$ cat src/rtl/irq_nmi_arbiter_if.sv
// Bundle between the 6502 core and irq_nmi_arbiter: request lines,
// instruction-boundary/ack strobes, and the held request back to the core.
interface irq_nmi_arbiter_if #(
    parameter int N_IRQ = 4,
    parameter int SRC_W = 2
);
    logic             nmi_n;
    logic [N_IRQ-1:0] irq_n;
    logic [N_IRQ-1:0] irq_edge;
    logic [N_IRQ-1:0] irq_en;
    logic             cpu_i;
    logic             inst_done;
    logic             ack;
    logic [N_IRQ-1:0] clr;
    logic             int_req;
    logic             int_nmi;
    logic [SRC_W-1:0] int_src;
    logic [7:0]       vec_lo;
    logic [N_IRQ-1:0] pending;
    logic             nmi_pend;

    modport slave (
        input  nmi_n, irq_n, irq_edge, irq_en, cpu_i, inst_done, ack, clr,
        output int_req, int_nmi, int_src, vec_lo, pending, nmi_pend
    );
    modport master (
        output nmi_n, irq_n, irq_edge, irq_en, cpu_i, inst_done, ack, clr,
        input  int_req, int_nmi, int_src, vec_lo, pending, nmi_pend
    );
endinterface

$ cat src/rtl/irq_nmi_arbiter.sv
// NMI + N_IRQ interrupt arbiter for the 6502 core; arbitrates on inst_done.
// Optional IRQ_NMI_HIJACK_EN: a late NMI replaces a held, unacked IRQ.
module irq_nmi_arbiter #(
    parameter int N_IRQ = 4,
    parameter int SRC_W = 2
) (
    input logic              clk_ph1,
    input logic              rst,
    irq_nmi_arbiter_if.slave bus
);
    typedef enum logic [1:0] {IDLE, REQ, SVC} state_t;

    localparam logic [7:0] VEC_NMI = 8'hFA;
    localparam logic [7:0] VEC_IRQ = 8'hFE;

    state_t           state, state_nxt;
    logic [N_IRQ:0]   s1, s2, hist, fall;
    logic [N_IRQ-1:0] pend, pend_d;
    logic             nmi_p, nmi_p_d;
    logic             int_req, int_nmi;
    logic [SRC_W-1:0] int_src;
    logic [7:0]       vec_lo;
    logic             cand_vld, cand_nmi;
    logic [SRC_W-1:0] cand_src;
    logic             capture, ack_fire, hijack;

    // Bit N_IRQ carries NMI so every line shares one synchroniser.
    always_ff @(posedge clk_ph1) begin
        if (!rst) begin
            s1   <= '1;
            s2   <= '1;
            hist <= '1;
        end else begin
            s1   <= {bus.nmi_n, bus.irq_n};
            s2   <= s1;
            hist <= s2;
        end
    end

    assign fall = hist & ~s2;

    // Clears are applied first so a coincident edge wins.
    always_comb begin
        pend_d  = pend;
        nmi_p_d = nmi_p;
        if (ack_fire && int_nmi) nmi_p_d = 1'b0;
        if (fall[N_IRQ])         nmi_p_d = 1'b1;
        for (int i = 0; i < N_IRQ; i++) begin
            if (bus.irq_edge[i]) begin
                if (bus.clr[i] || (ack_fire && !int_nmi && int_src == SRC_W'(i)))
                    pend_d[i] = 1'b0;
                if (fall[i])
                    pend_d[i] = 1'b1;
            end else begin
                pend_d[i] = ~s2[i];
            end
        end
    end

    always_ff @(posedge clk_ph1) begin
        if (!rst) begin
            pend  <= '0;
            nmi_p <= 1'b0;
        end else begin
            pend  <= pend_d;
            nmi_p <= nmi_p_d;
        end
    end

    // Lowest enabled IRQ index wins; NMI overrides all.
    always_comb begin
        cand_vld = 1'b0;
        cand_nmi = 1'b0;
        cand_src = '0;
        for (int i = N_IRQ - 1; i >= 0; i--) begin
            if (pend[i] && bus.irq_en[i] && !bus.cpu_i) begin
                cand_vld = 1'b1;
                cand_src = SRC_W'(i);
            end
        end
        if (nmi_p) begin
            cand_vld = 1'b1;
            cand_nmi = 1'b1;
            cand_src = '0;
        end
    end

    always_ff @(posedge clk_ph1) begin
        if (!rst) state <= IDLE;
        else      state <= state_nxt;
    end

    always_comb begin
        state_nxt = state;
        capture   = 1'b0;
        ack_fire  = 1'b0;
        hijack    = 1'b0;
        case (state)
            IDLE: if (bus.inst_done && cand_vld) begin
                state_nxt = REQ;
                capture   = 1'b1;
            end
            REQ: begin
                if (bus.ack) begin
                    state_nxt = SVC;
                    ack_fire  = 1'b1;
                end
`ifdef IRQ_NMI_HIJACK_EN
                // The vector fetch in progress takes precedence over a late NMI.
                else if (!int_nmi && nmi_p) begin
                    hijack = 1'b1;
                end
`endif
            end
            SVC: if (bus.inst_done) state_nxt = IDLE;
            default: state_nxt = IDLE;
        endcase
    end

    always_ff @(posedge clk_ph1) begin
        if (!rst) begin
            int_req <= 1'b0;
            int_nmi <= 1'b0;
            int_src <= '0;
            vec_lo  <= VEC_IRQ;
        end else if (capture) begin
            int_req <= 1'b1;
            int_nmi <= cand_nmi;
            int_src <= cand_src;
            vec_lo  <= cand_nmi ? VEC_NMI : VEC_IRQ;
        end else if (hijack) begin
            int_nmi <= 1'b1;
            int_src <= '0;
            vec_lo  <= VEC_NMI;
        end else if (ack_fire) begin
            int_req <= 1'b0;
        end
    end

    assign bus.int_req  = int_req;
    assign bus.int_nmi  = int_nmi;
    assign bus.int_src  = int_src;
    assign bus.vec_lo   = vec_lo;
    assign bus.pending  = pend;
    assign bus.nmi_pend = nmi_p;
endmodule

$ cat src/flat_wrapper.sv
// flat-port wrapper written by rule: the top's interface ports become plain ports
module irq_nmi_arbiter_flat 
#(
    parameter int N_IRQ = 4,
    parameter int SRC_W = 2
)
  (clk_ph1, rst, bus_nmi_n, bus_irq_n, bus_irq_edge, bus_irq_en, bus_cpu_i, bus_inst_done, bus_ack, bus_clr, bus_int_req, bus_int_nmi, bus_int_src, bus_vec_lo, bus_pending, bus_nmi_pend);
  irq_nmi_arbiter_if #(.N_IRQ(N_IRQ), .SRC_W(SRC_W)) bus_i ();
  input logic clk_ph1;
  input logic rst;
  input wire logic [$bits(bus_i.nmi_n)-1:0] bus_nmi_n;
  input wire logic [$bits(bus_i.irq_n)-1:0] bus_irq_n;
  input wire logic [$bits(bus_i.irq_edge)-1:0] bus_irq_edge;
  input wire logic [$bits(bus_i.irq_en)-1:0] bus_irq_en;
  input wire logic [$bits(bus_i.cpu_i)-1:0] bus_cpu_i;
  input wire logic [$bits(bus_i.inst_done)-1:0] bus_inst_done;
  input wire logic [$bits(bus_i.ack)-1:0] bus_ack;
  input wire logic [$bits(bus_i.clr)-1:0] bus_clr;
  output wire logic [$bits(bus_i.int_req)-1:0] bus_int_req;
  output wire logic [$bits(bus_i.int_nmi)-1:0] bus_int_nmi;
  output wire logic [$bits(bus_i.int_src)-1:0] bus_int_src;
  output wire logic [$bits(bus_i.vec_lo)-1:0] bus_vec_lo;
  output wire logic [$bits(bus_i.pending)-1:0] bus_pending;
  output wire logic [$bits(bus_i.nmi_pend)-1:0] bus_nmi_pend;
  assign bus_i.nmi_n = bus_nmi_n;
  assign bus_i.irq_n = bus_irq_n;
  assign bus_i.irq_edge = bus_irq_edge;
  assign bus_i.irq_en = bus_irq_en;
  assign bus_i.cpu_i = bus_cpu_i;
  assign bus_i.inst_done = bus_inst_done;
  assign bus_i.ack = bus_ack;
  assign bus_i.clr = bus_clr;
  assign bus_int_req = bus_i.int_req;
  assign bus_int_nmi = bus_i.int_nmi;
  assign bus_int_src = bus_i.int_src;
  assign bus_vec_lo = bus_i.vec_lo;
  assign bus_pending = bus_i.pending;
  assign bus_nmi_pend = bus_i.nmi_pend;
  irq_nmi_arbiter #(.N_IRQ(N_IRQ), .SRC_W(SRC_W)) u_core (.clk_ph1(clk_ph1), .rst(rst), .bus(bus_i));
endmodule
$ cat config.mk
export PLATFORM = asap7
export DESIGN_NAME = irq_nmi_arbiter_flat
export DESIGN_NICKNAME = d
export VERILOG_FILES = /design/src/rtl/irq_nmi_arbiter_if.sv /design/src/rtl/irq_nmi_arbiter.sv /design/src/flat_wrapper.sv
export SDC_FILE = /design/constraint.sdc
export NUM_CORES = 1
export LEC_CHECK = 0
export ABC_CLOCK_PERIOD_IN_PS = 260
export BUFFER_PORTS_ARGS = -buffer_cell BUFx2_ASAP7_75t_R
export CORE_AREA = 0.5 0.5 5.8 6.5
export CORNER = BC
export CTS_CLUSTER_SIZE = 14
export DETAILED_ROUTE_END_ITERATION = 8
export DIE_AREA = 0 0 6.3 7
export GPL_ROUTABILITY_DRIVEN = 0
export PLACE_DENSITY = 0.79
export SYNTH_ARGS = -nofsm -noshare
export SYNTH_HDL_FRONTEND = slang
export SYNTH_SLANG_ARGS = --single-unit
$ cat constraint.sdc
# times in ps, capacitances in fF
create_clock -name clk_ph1 -period 260 [get_ports clk_ph1]
set_input_delay 52 -clock clk_ph1 [delete_from_list [all_inputs] [get_ports clk_ph1]]
set_output_delay 52 -clock clk_ph1 [all_outputs]
set_load 2 [all_outputs]
==> results of run 1 <==
==> final timing paths <==
check                     startpoint                     to  slack (ps)
setup reg to reg     u_core.state[0]  u_core.bus.pending[2]          99
setup / recovery  u_core.bus.int_nmi            bus_int_nmi          84
hold reg to reg         u_core.s1[4]           u_core.s2[4]          30
hold / removal             bus_nmi_n           u_core.s1[4]          26
==> cell families (layout without fill, tap and decap cells) <==
kind of cell / Yosys count / in the layout / share of synthesized area [%]
AND/OR/NAND/NOR: 44 / 44 / 26.7
buffers and inverters: 31 / 56 / 10.9
flip-flops: 27 / 27 / 50.1
AO/OA/AOI/OAI: 18 / 18 / 11.8
other: 2 / 7 / 0.557
==> area by class of cell <==
| cell class | instances | area share [%] |
|---|---|---|
| clock buffers | 4 | 1.53 |
| flip-flops and latches | 27 | 41.4 |
| well taps | 44 | 6.74 |
| tie cells | 7 | 1.61 |
| inverters | 21 | 5.06 |
| repair buffers | 31 | 11.9 |
| multi-input cells | 62 | 31.8 |
==> sequential cells by signal, summed over array words and instances (netlist names) <==
name                 count
u_core.bus.int_nmi       1
u_core.bus.int_req       1
u_core.bus.int_src       2
u_core.bus.nmi_pend      1
u_core.bus.pending       4
u_core.bus.vec_lo        1
u_core.hist              5
u_core.s1                5
u_core.s2                5
u_core.state             2
==> per-stage QoR <==
stage,instance area (sq um),cells,util [%],setup slack (ps),total power (uW)
finish,19.0,196,61.2,83.5,260
global route,19.0,196,61.2,76.8,267
CTS,19.0,196,61.2,83.8,261
detailed placement,18.7,192,60.2,66.3,202
global placement,18.7,192,60.2,68.6,201
floorplan,15.9,127,-,96.9,193
==> worst max-delay path: stages, from the launching register on <==
cell      delay [ps]
DFFHQNx1          50
INVx1             18
BUFx2             19
==> power by group <==
| part | switching, uW | total [uW] | internal, uW |
|---|---|---|---|
| Combinational | 16.5 | 30.8 | 14.3 |
| Clock | 43.9 | 64.6 | 20.7 |
| Sequential | 3.38 | 165 | 161 |
==> metal layers <==
metal	vias up	global-route usage [%]	part of all wire (%)
M7	-	0	0
M6	0	0	0
M1	438	-	-
M4	27	2.32	7.3
M5	0	2.51	5.2
M3	66	14.6	51
M2	504	13.4	36
==> cell usage in the layout, fill, tap and decap left out, drive strengths merged <==
| master | netlist | layout |
|---|---|---|
| INV | 21 | 21 |
| NAND3 | 1 | 1 |
| OR2 | 5 | 5 |
| OR3 | 2 | 2 |
| AND4 | 5 | 5 |
| AOI22 | 1 | 1 |
| OA21 | 5 | 5 |
| OR4 | 1 | 1 |
| AND3 | 3 | 3 |
| OR5 | 4 | 4 |
| DFFHQN | 27 | 27 |
| NOR2 | 4 | 4 |
| OA211 | 3 | 3 |
| TIELO | 1 | 1 |
| OAI21 | 1 | 1 |
| NOR3 | 1 | 1 |
| NAND2 | 18 | 18 |
| TIEHI | 1 | 6 |
| AO21 | 7 | 7 |
| AOI21 | 1 | 1 |
| BUF | 10 | 35 |
==> results.txt, run 1 <==
The number of top-level design ports came out at 39. The share of synthesized registers carrying an async set or reset is 0%. Relative to the synthesized area, the layout overhead comes to 21.1%. The number of DRC markers after the initial detailed-route iteration came out at 9. Registers take 7.87 sq um.

The total length of routed M4 wires came out at 17 um. The final clock skew came out at 3.39 ps. The floorplan has 22 rows.

The final count of pins violating max slew came to 0. The first global-routing pass estimated 399 um of wire. The total number of clock tree sinks came out at 27. The number of H-tree levels came out at 1. The multi-input combinational cell area is 6.05 sq um. The count of endpoints failing setup in the final report is 0. The final hold slack came out at 26.0 ps.

The clock latency of the later-clocked register in the worst-skew pair came out at 37 ps. The number of standard cells after synthesis came out at 122. The largest buffer count on any clock path came out at 2. Along the worst hold path, the cell count comes to 2.

The path class of the lowest-slack min-delay path is input pin to register. For this run, the top clock speed supported by timing is 5670 MHz. The via count of the first global-routing pass came to 1,048. The final layout contains routed wiring with a total length of 232 um.

The detailed-route DRC error count came out at 0. The core region area came out at 31.1 sq um. The kind of end point of the critical path is an output pin.

The largest net degree at the start of global routing is 20. By area the synthesized netlist is led by DFFHQNx1 (50%), NAND2x1 (10%), INVx1 (5.0%). The number of filler instances in the final layout came out at 177.

The average wire length per cell after detail routing came out at 1.18 um. The total count of hold-check failures in the final report came out at 0. Among all cell types in the netlist, the one instantiated most often is DFFHQNx1.

The run finished with clean final reports. The static power due to leakage is 0.0106 uW. The netlist area before placement came out at 15.7 sq um. The synthesized design contains 27 register bits.

For this run, the total global-route usage over all layers was measured as 6.79%. The largest fanout on the critical path is 5. The most used flip-flop cell after synthesis is DFFHQNx1. The post-synthesis average cell area came out at 0.129 sq um. The number of clock buffers added by TritonCTS is 3. Counting instances in the post-synthesis netlist gives the leading cell types as DFFHQNx1 (27), INVx1 (18), NAND2x1 (18). The share of the clock period used by the worst path after layout came out at 67.9%.

The residual antenna-violating net count after detailed routing came out at 0. The horizontal die dimension is 6.30 um. After synthesis, the largest area contributor takes up 50.1% of total cell area.

Setup total negative slack on the finished layout was measured at 0 ps. Dividing total power by cell area gives a power density of 13,700 nW/um^2. The floorplan step defined a die boundary enclosing 44.1 sq um. The total congestion overflow after global routing is 0. For this block, the via count after detailed routing is 1,035. The tree is rooted in a BUFx2.

In this run the tightest slew margin relative to its limit is 80.0%. The count of max-cap constraint violations is 0. After legalization and detailed placement, the total HPWL measured 192 um.

The worst endpoint required time came out at 208 ps. Setup repair after global routing left no endpoint under its margin. Subtracting the final worst setup slack from the clock period gives 176 ps. In the final design database the tool counted 175 nets. In this run the post-CTS setup repair buffer count came out at 0. The via density per instance is 5.28. The number of buffers added to fix hold violations after cts is 0. The clock edge transition at the registers on the reported setup and hold paths is 31 ps. The effective utilization at floorplan is 50.5%. The number of gates resized after CTS is 0.

The top cell type by total area after synthesis is DFFHQNx1. The TritonCTS clock tree is built. For this run, the number of Yosys warnings is 1. The number of port buffers is 31. The post-route netlist has 33.6% of its cells at a drive strength greater than 1. The actual transition at the worst max-transition pin came out at 63.9 ps. The repair_antennas step left the layout with diodes totalling 0. The detailed-routed wire length on M3 is 119 um. The number of cell instances on the worst register-to-register path is 5.

The sequential area share after synthesis is 50.1%. The worst setup path is launched from a register. Data arrives at the worst endpoint at 124 ps. VDD sags by at most 7.17 mV.

The count of distinct cell types in the synthesized netlist came out at 23. The die boundary height is 7 um. By startpoint and endpoint, the worst setup path is classified as register to output pin.

For this run, the detailed router's first-pass iteration total came to 2. The M2 wire length came out at 83 um.
No activity file was read; power rests on OpenSTA's default activity.
==> run 2, diff against run 1 <==
ABC_CLOCK_PERIOD_IN_PS = 180   (was 260)
CORE_AREA = 0.5 0.5 6 6.7   (was 0.5 0.5 5.8 6.5)
DIE_AREA = 0 0 6.5 7.2   (was 0 0 6.3 7)
PLACE_DENSITY = 0.75   (was 0.79)
clock period = 180 ps   (was 260 ps; I/O delays follow)
==> run 2 against run 1 <==
Sequential power is 44% higher. Via count is 1.4% higher. Cell count is 1.0% higher. Sequential share of layout area is 0.72 points lower. Wire length is 3.4% higher. Power is 58% higher. Clock skew is 0.27 ps higher. Die area is 6.1% higher. Global-route usage is 0.15 points higher. Critical path type is now register to register. Register-to-register slack worse by 80 ps. Worst hold slack worse by 17 ps. Combinational power is 48% higher.
==> results.txt, run 2 (synthesis results as in run 1) <==
The flow ran to the end, and the final reports show no timing, DRC or antenna violations. The kind of end point of the critical path is a register. The instance count after placement with tap cells included is 194 (+1.0%). The largest buffer count on any clock path came out at 2 (unchanged). The M2 wire length came out at 86 um (+3.6%). The worst voltage drop across the vdd grid was 10.1 mV (+41%).

The worst register-to-register path begins at u_core.state[0]. The data arrival time of the worst path is 190 ps (+65 ps). The via count of the first global-routing pass is 1,110 (+5.9%). The flip-flop and latch area came to 7.87 sq um (unchanged). The total congestion overflow after global routing came to 0 (unchanged).

The routed wire length is 240 um (+3.4%). The largest fanout on the critical path came out at 7 (+2). The number of filler instances in the final layout came out at 189 (+6.8%).

The total routing resource utilization after global routing is 6.94% (+0.15 points). The TritonCTS clock tree is built. The detailed-route DRC error count came out at 0 (unchanged). Setup repair after global routing left no endpoint under its margin.

The number of H-tree levels came out at 1 (unchanged). The worst relative slew slack is 83.6% (+3.6 points). The maximum frequency from static timing analysis is 6210 MHz. The effective utilization at floorplan is 48.5% (-2.0 points).

The startpoint identified for the worst hold timing path is bus_irq_n[2]. The total number of clock tree sinks came to 27 (unchanged). The number of top-level design ports came out at 39 (unchanged). The worst endpoint required time is 209 ps (about the same). The total count of hold-check failures in the final report is 0 (unchanged).

The detailed-routed wire length on M3 came out at 119 um (unchanged). The total number of vias came out at 1,050 (+1.4%). The fraction of final layout cells sized beyond drive strength 1 was 34.4% (+0.86 points). The capture endpoint of the worst hold path is u_core.s1[2]. The number of gates resized after CTS came out at 0 (unchanged). The core region area came out at 32.4 sq um (+4.1%). The half-perimeter wire length after placement came out at 196 um (+2.2%).

The worst path in the final design needs a cycle of 161 ps, including I/O delays and setup. The overall power consumption came out at 411 uW (+58%). The total inserted antenna cells is 0 (unchanged). The total length of routed M4 wires is 18 um (+5.9%). The largest registers in the layout are u_core.hist x5, u_core.s1 x5, u_core.s2 x5.

After layout, the worst path uses 89.5% of the clock period. The final clock skew came out at 3.65 ps (+0.267 ps). The die area is 46.8 sq um (+6.1%). The number of cell instances on the worst register-to-register path is 5 (unchanged). The cell at the root of the clock tree is BUFx2. The count of endpoints failing setup in the final report came out at 0 (unchanged). The final count of pins violating max slew is 0 (unchanged). The total CTS buffers is 3 (unchanged). The number of DRC markers after the initial detailed-route iteration came out at 30 (+21).

The worst setup slack for register-to-register paths came out at 19 ps (-80 ps). The largest net degree at the start of global routing came out at 19 (-5.0%). The path class of the tightest hold or removal check is input pin to register. The net count reported at finish came out at 177 (+1.1%).

The die boundary height came out at 7.20 um (+2.9%). The average wire length per cell after detail routing came out at 1.21 um (+2.4%). The number of port buffers is 31 (unchanged). The clock latency of the later-clocked register in the worst-skew pair is 37 ps (about the same). The actual transition at the worst max-transition pin is 52.5 ps (-11.4 ps). The multi-input combinational cell area is 6.05 sq um (unchanged). The via density per instance is 5.30 (+0.42%). The total power divided by cell area came out at 21,200 nW/um^2 (+55%).

The number of cells in the finished layout apart from fillers came out at 198 (+1.0%). The residual antenna-violating net count after detailed routing came out at 0 (unchanged). The final total negative setup slack is 0 ps (unchanged). The worst hold path cell count came out at 2 (unchanged).

The critical path in this run is classified as register to register. The number of buffers added to fix hold violations after cts came to 0 (unchanged). The library cells used most frequently in the layout, excluding fill and tap cells, are BUFx2 (34), DFFHQNx1 (27), INVx1 (18), NAND2x1 (18), AO21x1 (7). The clock edge transition at the registers on the reported setup and hold paths came to 33 ps (about the same).

The horizontal die dimension came out at 6.50 um (+3.2%). STA classifies the critical path startpoint as a register. The first-pass iteration count of the detailed router is 3 (+1). The count of max-cap constraint violations is 0 (unchanged). The global-route wire length before repair was 415 um (+4.0%).

The number of cell rows came out at 22 (unchanged). The capturing point of the worst reg2reg path is u_core.bus.pending[2]. The library cell used most frequently in the layout, excluding fill and tap cells, is BUFx2. The number of setup buffers added after CTS is 0 (unchanged).

The growth of design area from synthesis to finish is 23.2%. The static power due to leakage is 0.0110 uW (+3.8%).
## run 2: cell types whose count changed in the layout (fill, tap and decap cells not counted), sizes merged
cell / change
BUF: +2
## run 2: final cells by class
type,instances,share of cell area (%)
clock buffer,4,2.33
inverter,21,4.97
multi-input combinational,62,31.3
sequential,27,40.7
tap,44,6.63
tie,7,1.58
timing repair buffer,33,12.6
## run 2: critical path: stages, from the launching register on
cell	delay, ps
DFFHQNx1	46
INVx1	15
AND3x1	27
AND4x1	20
OR5x1	34
NAND2x1	10
## run 2: metal layers
layer	global-route usage (%)	part of all wire [%]	vias up
M7	0	0	-
M2	13.2	36	520
M4	2.26	7.5	24
M5	3.00	6.3	0
M6	0	0	0
M1	-	-	442
M3	15.2	50	64
## run 2: metrics by stage
step / setup WS (ps) / hold WS (ps) / utilization [%] / area, sq um
2_1_floorplan: 27.9 / 30.4 / - / 15.9
3_3_place_gp: 16.7 / 30.6 / 58.4 / 18.9
3_5_place_dp: 14.8 / 30.8 / 58.4 / 18.9
4_1_cts: 19.0 / 9.05 / 59.8 / 19.4
5_1_grt: 11.5 / 7.77 / 59.8 / 19.4
6_report: 18.9 / 9.31 / 59.8 / 19.4
## run 2: power by group
group          leakage (uW)  internal (uW)  switching, uW  total [uW]
combinational       0.00673           21.4           24.2        45.6
clock              0.000359           60.7           66.8         128
sequential          0.00392            233           4.71         238
total                0.0110            315           95.7         411
## run 2: worst max path at each step
stage,startpoint,endpoint
after floorplan,u_core.state[0],u_core.bus.pending[0]
after global placement,bus_cpu_i,u_core.bus.vec_lo[2]
after global routing,u_core.state[0],u_core.bus.pending[3]
final,u_core.state[0],u_core.bus.pending[2]
after CTS,u_core.state[0],u_core.bus.pending[2]
after detailed placement,bus_cpu_i,u_core.bus.vec_lo[2]
==> run 3, diff against run 2 <==
BUFFER_PORTS_ARGS = -buffer_cell BUFx4_ASAP7_75t_R   (was -buffer_cell BUFx2_ASAP7_75t_R)
==> run 3 against run 2 <==
Non-clock buffer count stayed put. Clock power is 31% higher. Worst setup slack worse by 3.0 ps. Die area stayed put. Worst hold slack better by 4.1 ps. Sequential power hardly changed. Flip-flop and latch count stayed put. Highest routed layer unchanged. Wire length is 0.42% higher. First-iteration DRC count is 10% higher. Critical path depth is 3 lower. Via count is 0.29% higher.
==> results.txt, run 3 (synthesis results as in run 1) <==
The worst setup slack for register-to-register paths is 17 ps (-2 ps). TritonCTS built the clock tree. The clock latency of the later-clocked register in the worst-skew pair was 38 ps (about the same). The core region area is 32.4 sq um (unchanged). The number of cell rows came out at 22 (unchanged). The clock edge transition at the registers on the reported setup and hold paths is 35 ps (+2 ps). The worst relative slew slack was 83.1% (-0.51 points). The count of endpoints failing setup in the final report is 0 (unchanged). Setup repair after global routing left no endpoint under its margin.

The number of cells in the finished layout apart from fillers came out at 198 (unchanged). The total power divided by cell area is 22,400 nW/um^2 (+5.7%). The min-delay analysis places its worst path in the category input pin to register. The instance count after placement with tap cells included is 194 (unchanged).

The average wire length per cell after detail routing came to 1.22 um (+0.42%). The largest fanout on the critical path came out at 5 (-2). The growth of design area from synthesis to finish came out at 30.2%. The largest buffer count on any clock path was 2 (unchanged). The via count of the first global-routing pass was 1,121 (+0.99%). The flow ran to the end, and the final reports show no timing, DRC or antenna violations. The worst setup path is captured at an output pin. The total count of hold-check failures in the final report came out at 0 (unchanged). The die area is 46.8 sq um (unchanged). The final count of pins violating max slew came out at 0 (unchanged). The detailed-route DRC error count is 0 (unchanged). The die boundary height is 7.20 um (unchanged). The top cell types in the final layout, fill and taps aside, are BUFx4 (31), DFFHQNx1 (27), INVx1 (18), NAND2x1 (18), AO21x1 (7).

The worst endpoint required time came out at 144 ps (-65 ps). The residual antenna-violating net count after detailed routing came out at 0 (unchanged). The leading cell type in the layout, fill and taps excluded is BUFx4. The number of cell instances on the worst register-to-register path is 5 (unchanged). The largest registers in the layout are u_core.hist x5, u_core.s1 x5, u_core.s2 x5.

The number of gates resized after CTS came out at 0 (unchanged). The horizontal die dimension is 6.50 um (unchanged). The maximum frequency from static timing analysis is 6090 MHz (-1.8%). The total CTS buffers came out at 3 (unchanged). The number of top-level design ports came out at 39 (unchanged).

In this run the critical register-to-register path is captured at u_core.bus.pending[1]. The total routing resource utilization after global routing is 6.85% (-0.088 points). The final critical-path setup slack came to 15.9 ps (-2.97 ps).

The worst hold path cell count is 2 (unchanged). The total number of vias came to 1,053 (+0.29%). The count of max-cap constraint violations came out at 0 (unchanged). The half-perimeter wire length after placement is 195 um (-0.51%). The total congestion overflow after global routing came out at 0 (unchanged). The fraction of final layout cells sized beyond drive strength 1 is 34.4% (unchanged).

The via density per instance came out at 5.32 (+0.29%). The data arrival time of the worst path is 128 ps (-62 ps). The static power due to leakage is 0.0123 uW (+12%). The net count reported at finish is 177 (unchanged). The number of H-tree levels is 1 (unchanged).

The effective utilization at floorplan is 48.5% (unchanged). The largest net degree at the start of global routing came to 19 (unchanged). The number of DRC markers after the initial detailed-route iteration came out at 33 (+10%). The setup path with the least slack is of type register to output pin. The share of the clock period used by the worst path after layout came out at 91.2% (+1.7 points).

The post-layout minimum cycle time is 164 ps (+2.97 ps). The final total negative setup slack came out at 0 ps (unchanged). The total inserted antenna cells is 0 (unchanged). The worst setup path is launched from a register. In this run the critical register-to-register path is launched from u_core.state[0].

The final clock skew is 3.97 ps (+0.319 ps). The worst setup slack after placement is 11.8 ps (-3.01 ps). The first-pass iteration count of the detailed router came out at 3 (unchanged).

The actual transition at the worst max-transition pin came to 54.1 ps (+1.62 ps). The number of setup buffers added after CTS is 0 (unchanged). The total number of clock tree sinks came out at 27 (unchanged). The worst voltage drop across the vdd grid came out at 10.1 mV (-0.41%). The routed wire length is 241 um (+0.42%). The global-route wire length before repair came to 409 um (-1.4%). For hold timing, the worst endpoint is u_core.s1[1]. The number of port buffers came out at 31 (unchanged). The number of buffers added to fix hold violations after cts was 0 (unchanged).

In this run the clock root is driven by a BUFx2. In this run the most critical hold path is launched from bus_irq_n[1].
-- run 3: layer usage --
metal	routed length [um]	share of wire, %	track usage [%]
M7	0	0	0
M6	0	0	0
M5	15	6.2	3.37
M4	17	7.1	2.35
M3	121	50	14.7
M2	86	36	12.8
-- run 3: worst max-delay path, cell delays in order, from the launching register on --
cell and delay (ps):
DFFHQNx1 51, INVx1 17, BUFx4 22
-- run 3: final cells by class --
type | instances | area, sq um
fill | 187 | 11.9
timing repair buffer | 33 | 3.34
tap | 44 | 1.28
sequential | 27 | 7.87
inverter | 21 | 0.962
multi-input combinational | 62 | 6.05
clock buffer | 4 | 0.656
tie | 7 | 0.306
-- run 3: metrics by stage --
stage / instance area (sq um) / util, % / total power [uW] / hold slack, ps
after floorplan: 15.9 / - / 278 / 30.4
after global placement: 19.8 / 61.2 / 299 / 30.7
after detailed placement: 19.8 / 61.2 / 300 / 30.8
after CTS: 20.5 / 63.2 / 462 / 13.1
after global routing: 20.5 / 63.2 / 471 / 11.1
final: 20.5 / 63.2 / 459 / 13.4
-- run 3: how the worst max path moves through the flow --
stage | startpoint | slack (ps) | to
floorplan | u_core.state[0] | 28 | u_core.bus.pending[0]
global placement | bus_cpu_i | 14 | u_core.bus.vec_lo[2]
finish | u_core.bus.int_nmi | 16 | bus_int_nmi
CTS | u_core.bus.int_nmi | 14 | bus_int_nmi
global route | u_core.state[0] | 10 | u_core.bus.pending[0]
detailed placement | bus_cpu_i | 12 | u_core.bus.vec_lo[2]
-- run 3: where the power goes --
group / internal (uW) / leakage [uW] / switching (uW) / total (uW)
Combinational: 29.1 / 0.00782 / 24.3 / 53.4
Sequential: 233 / 0.00392 / 4.75 / 238
Clock: 97.1 / 0.000587 / 70.6 / 168
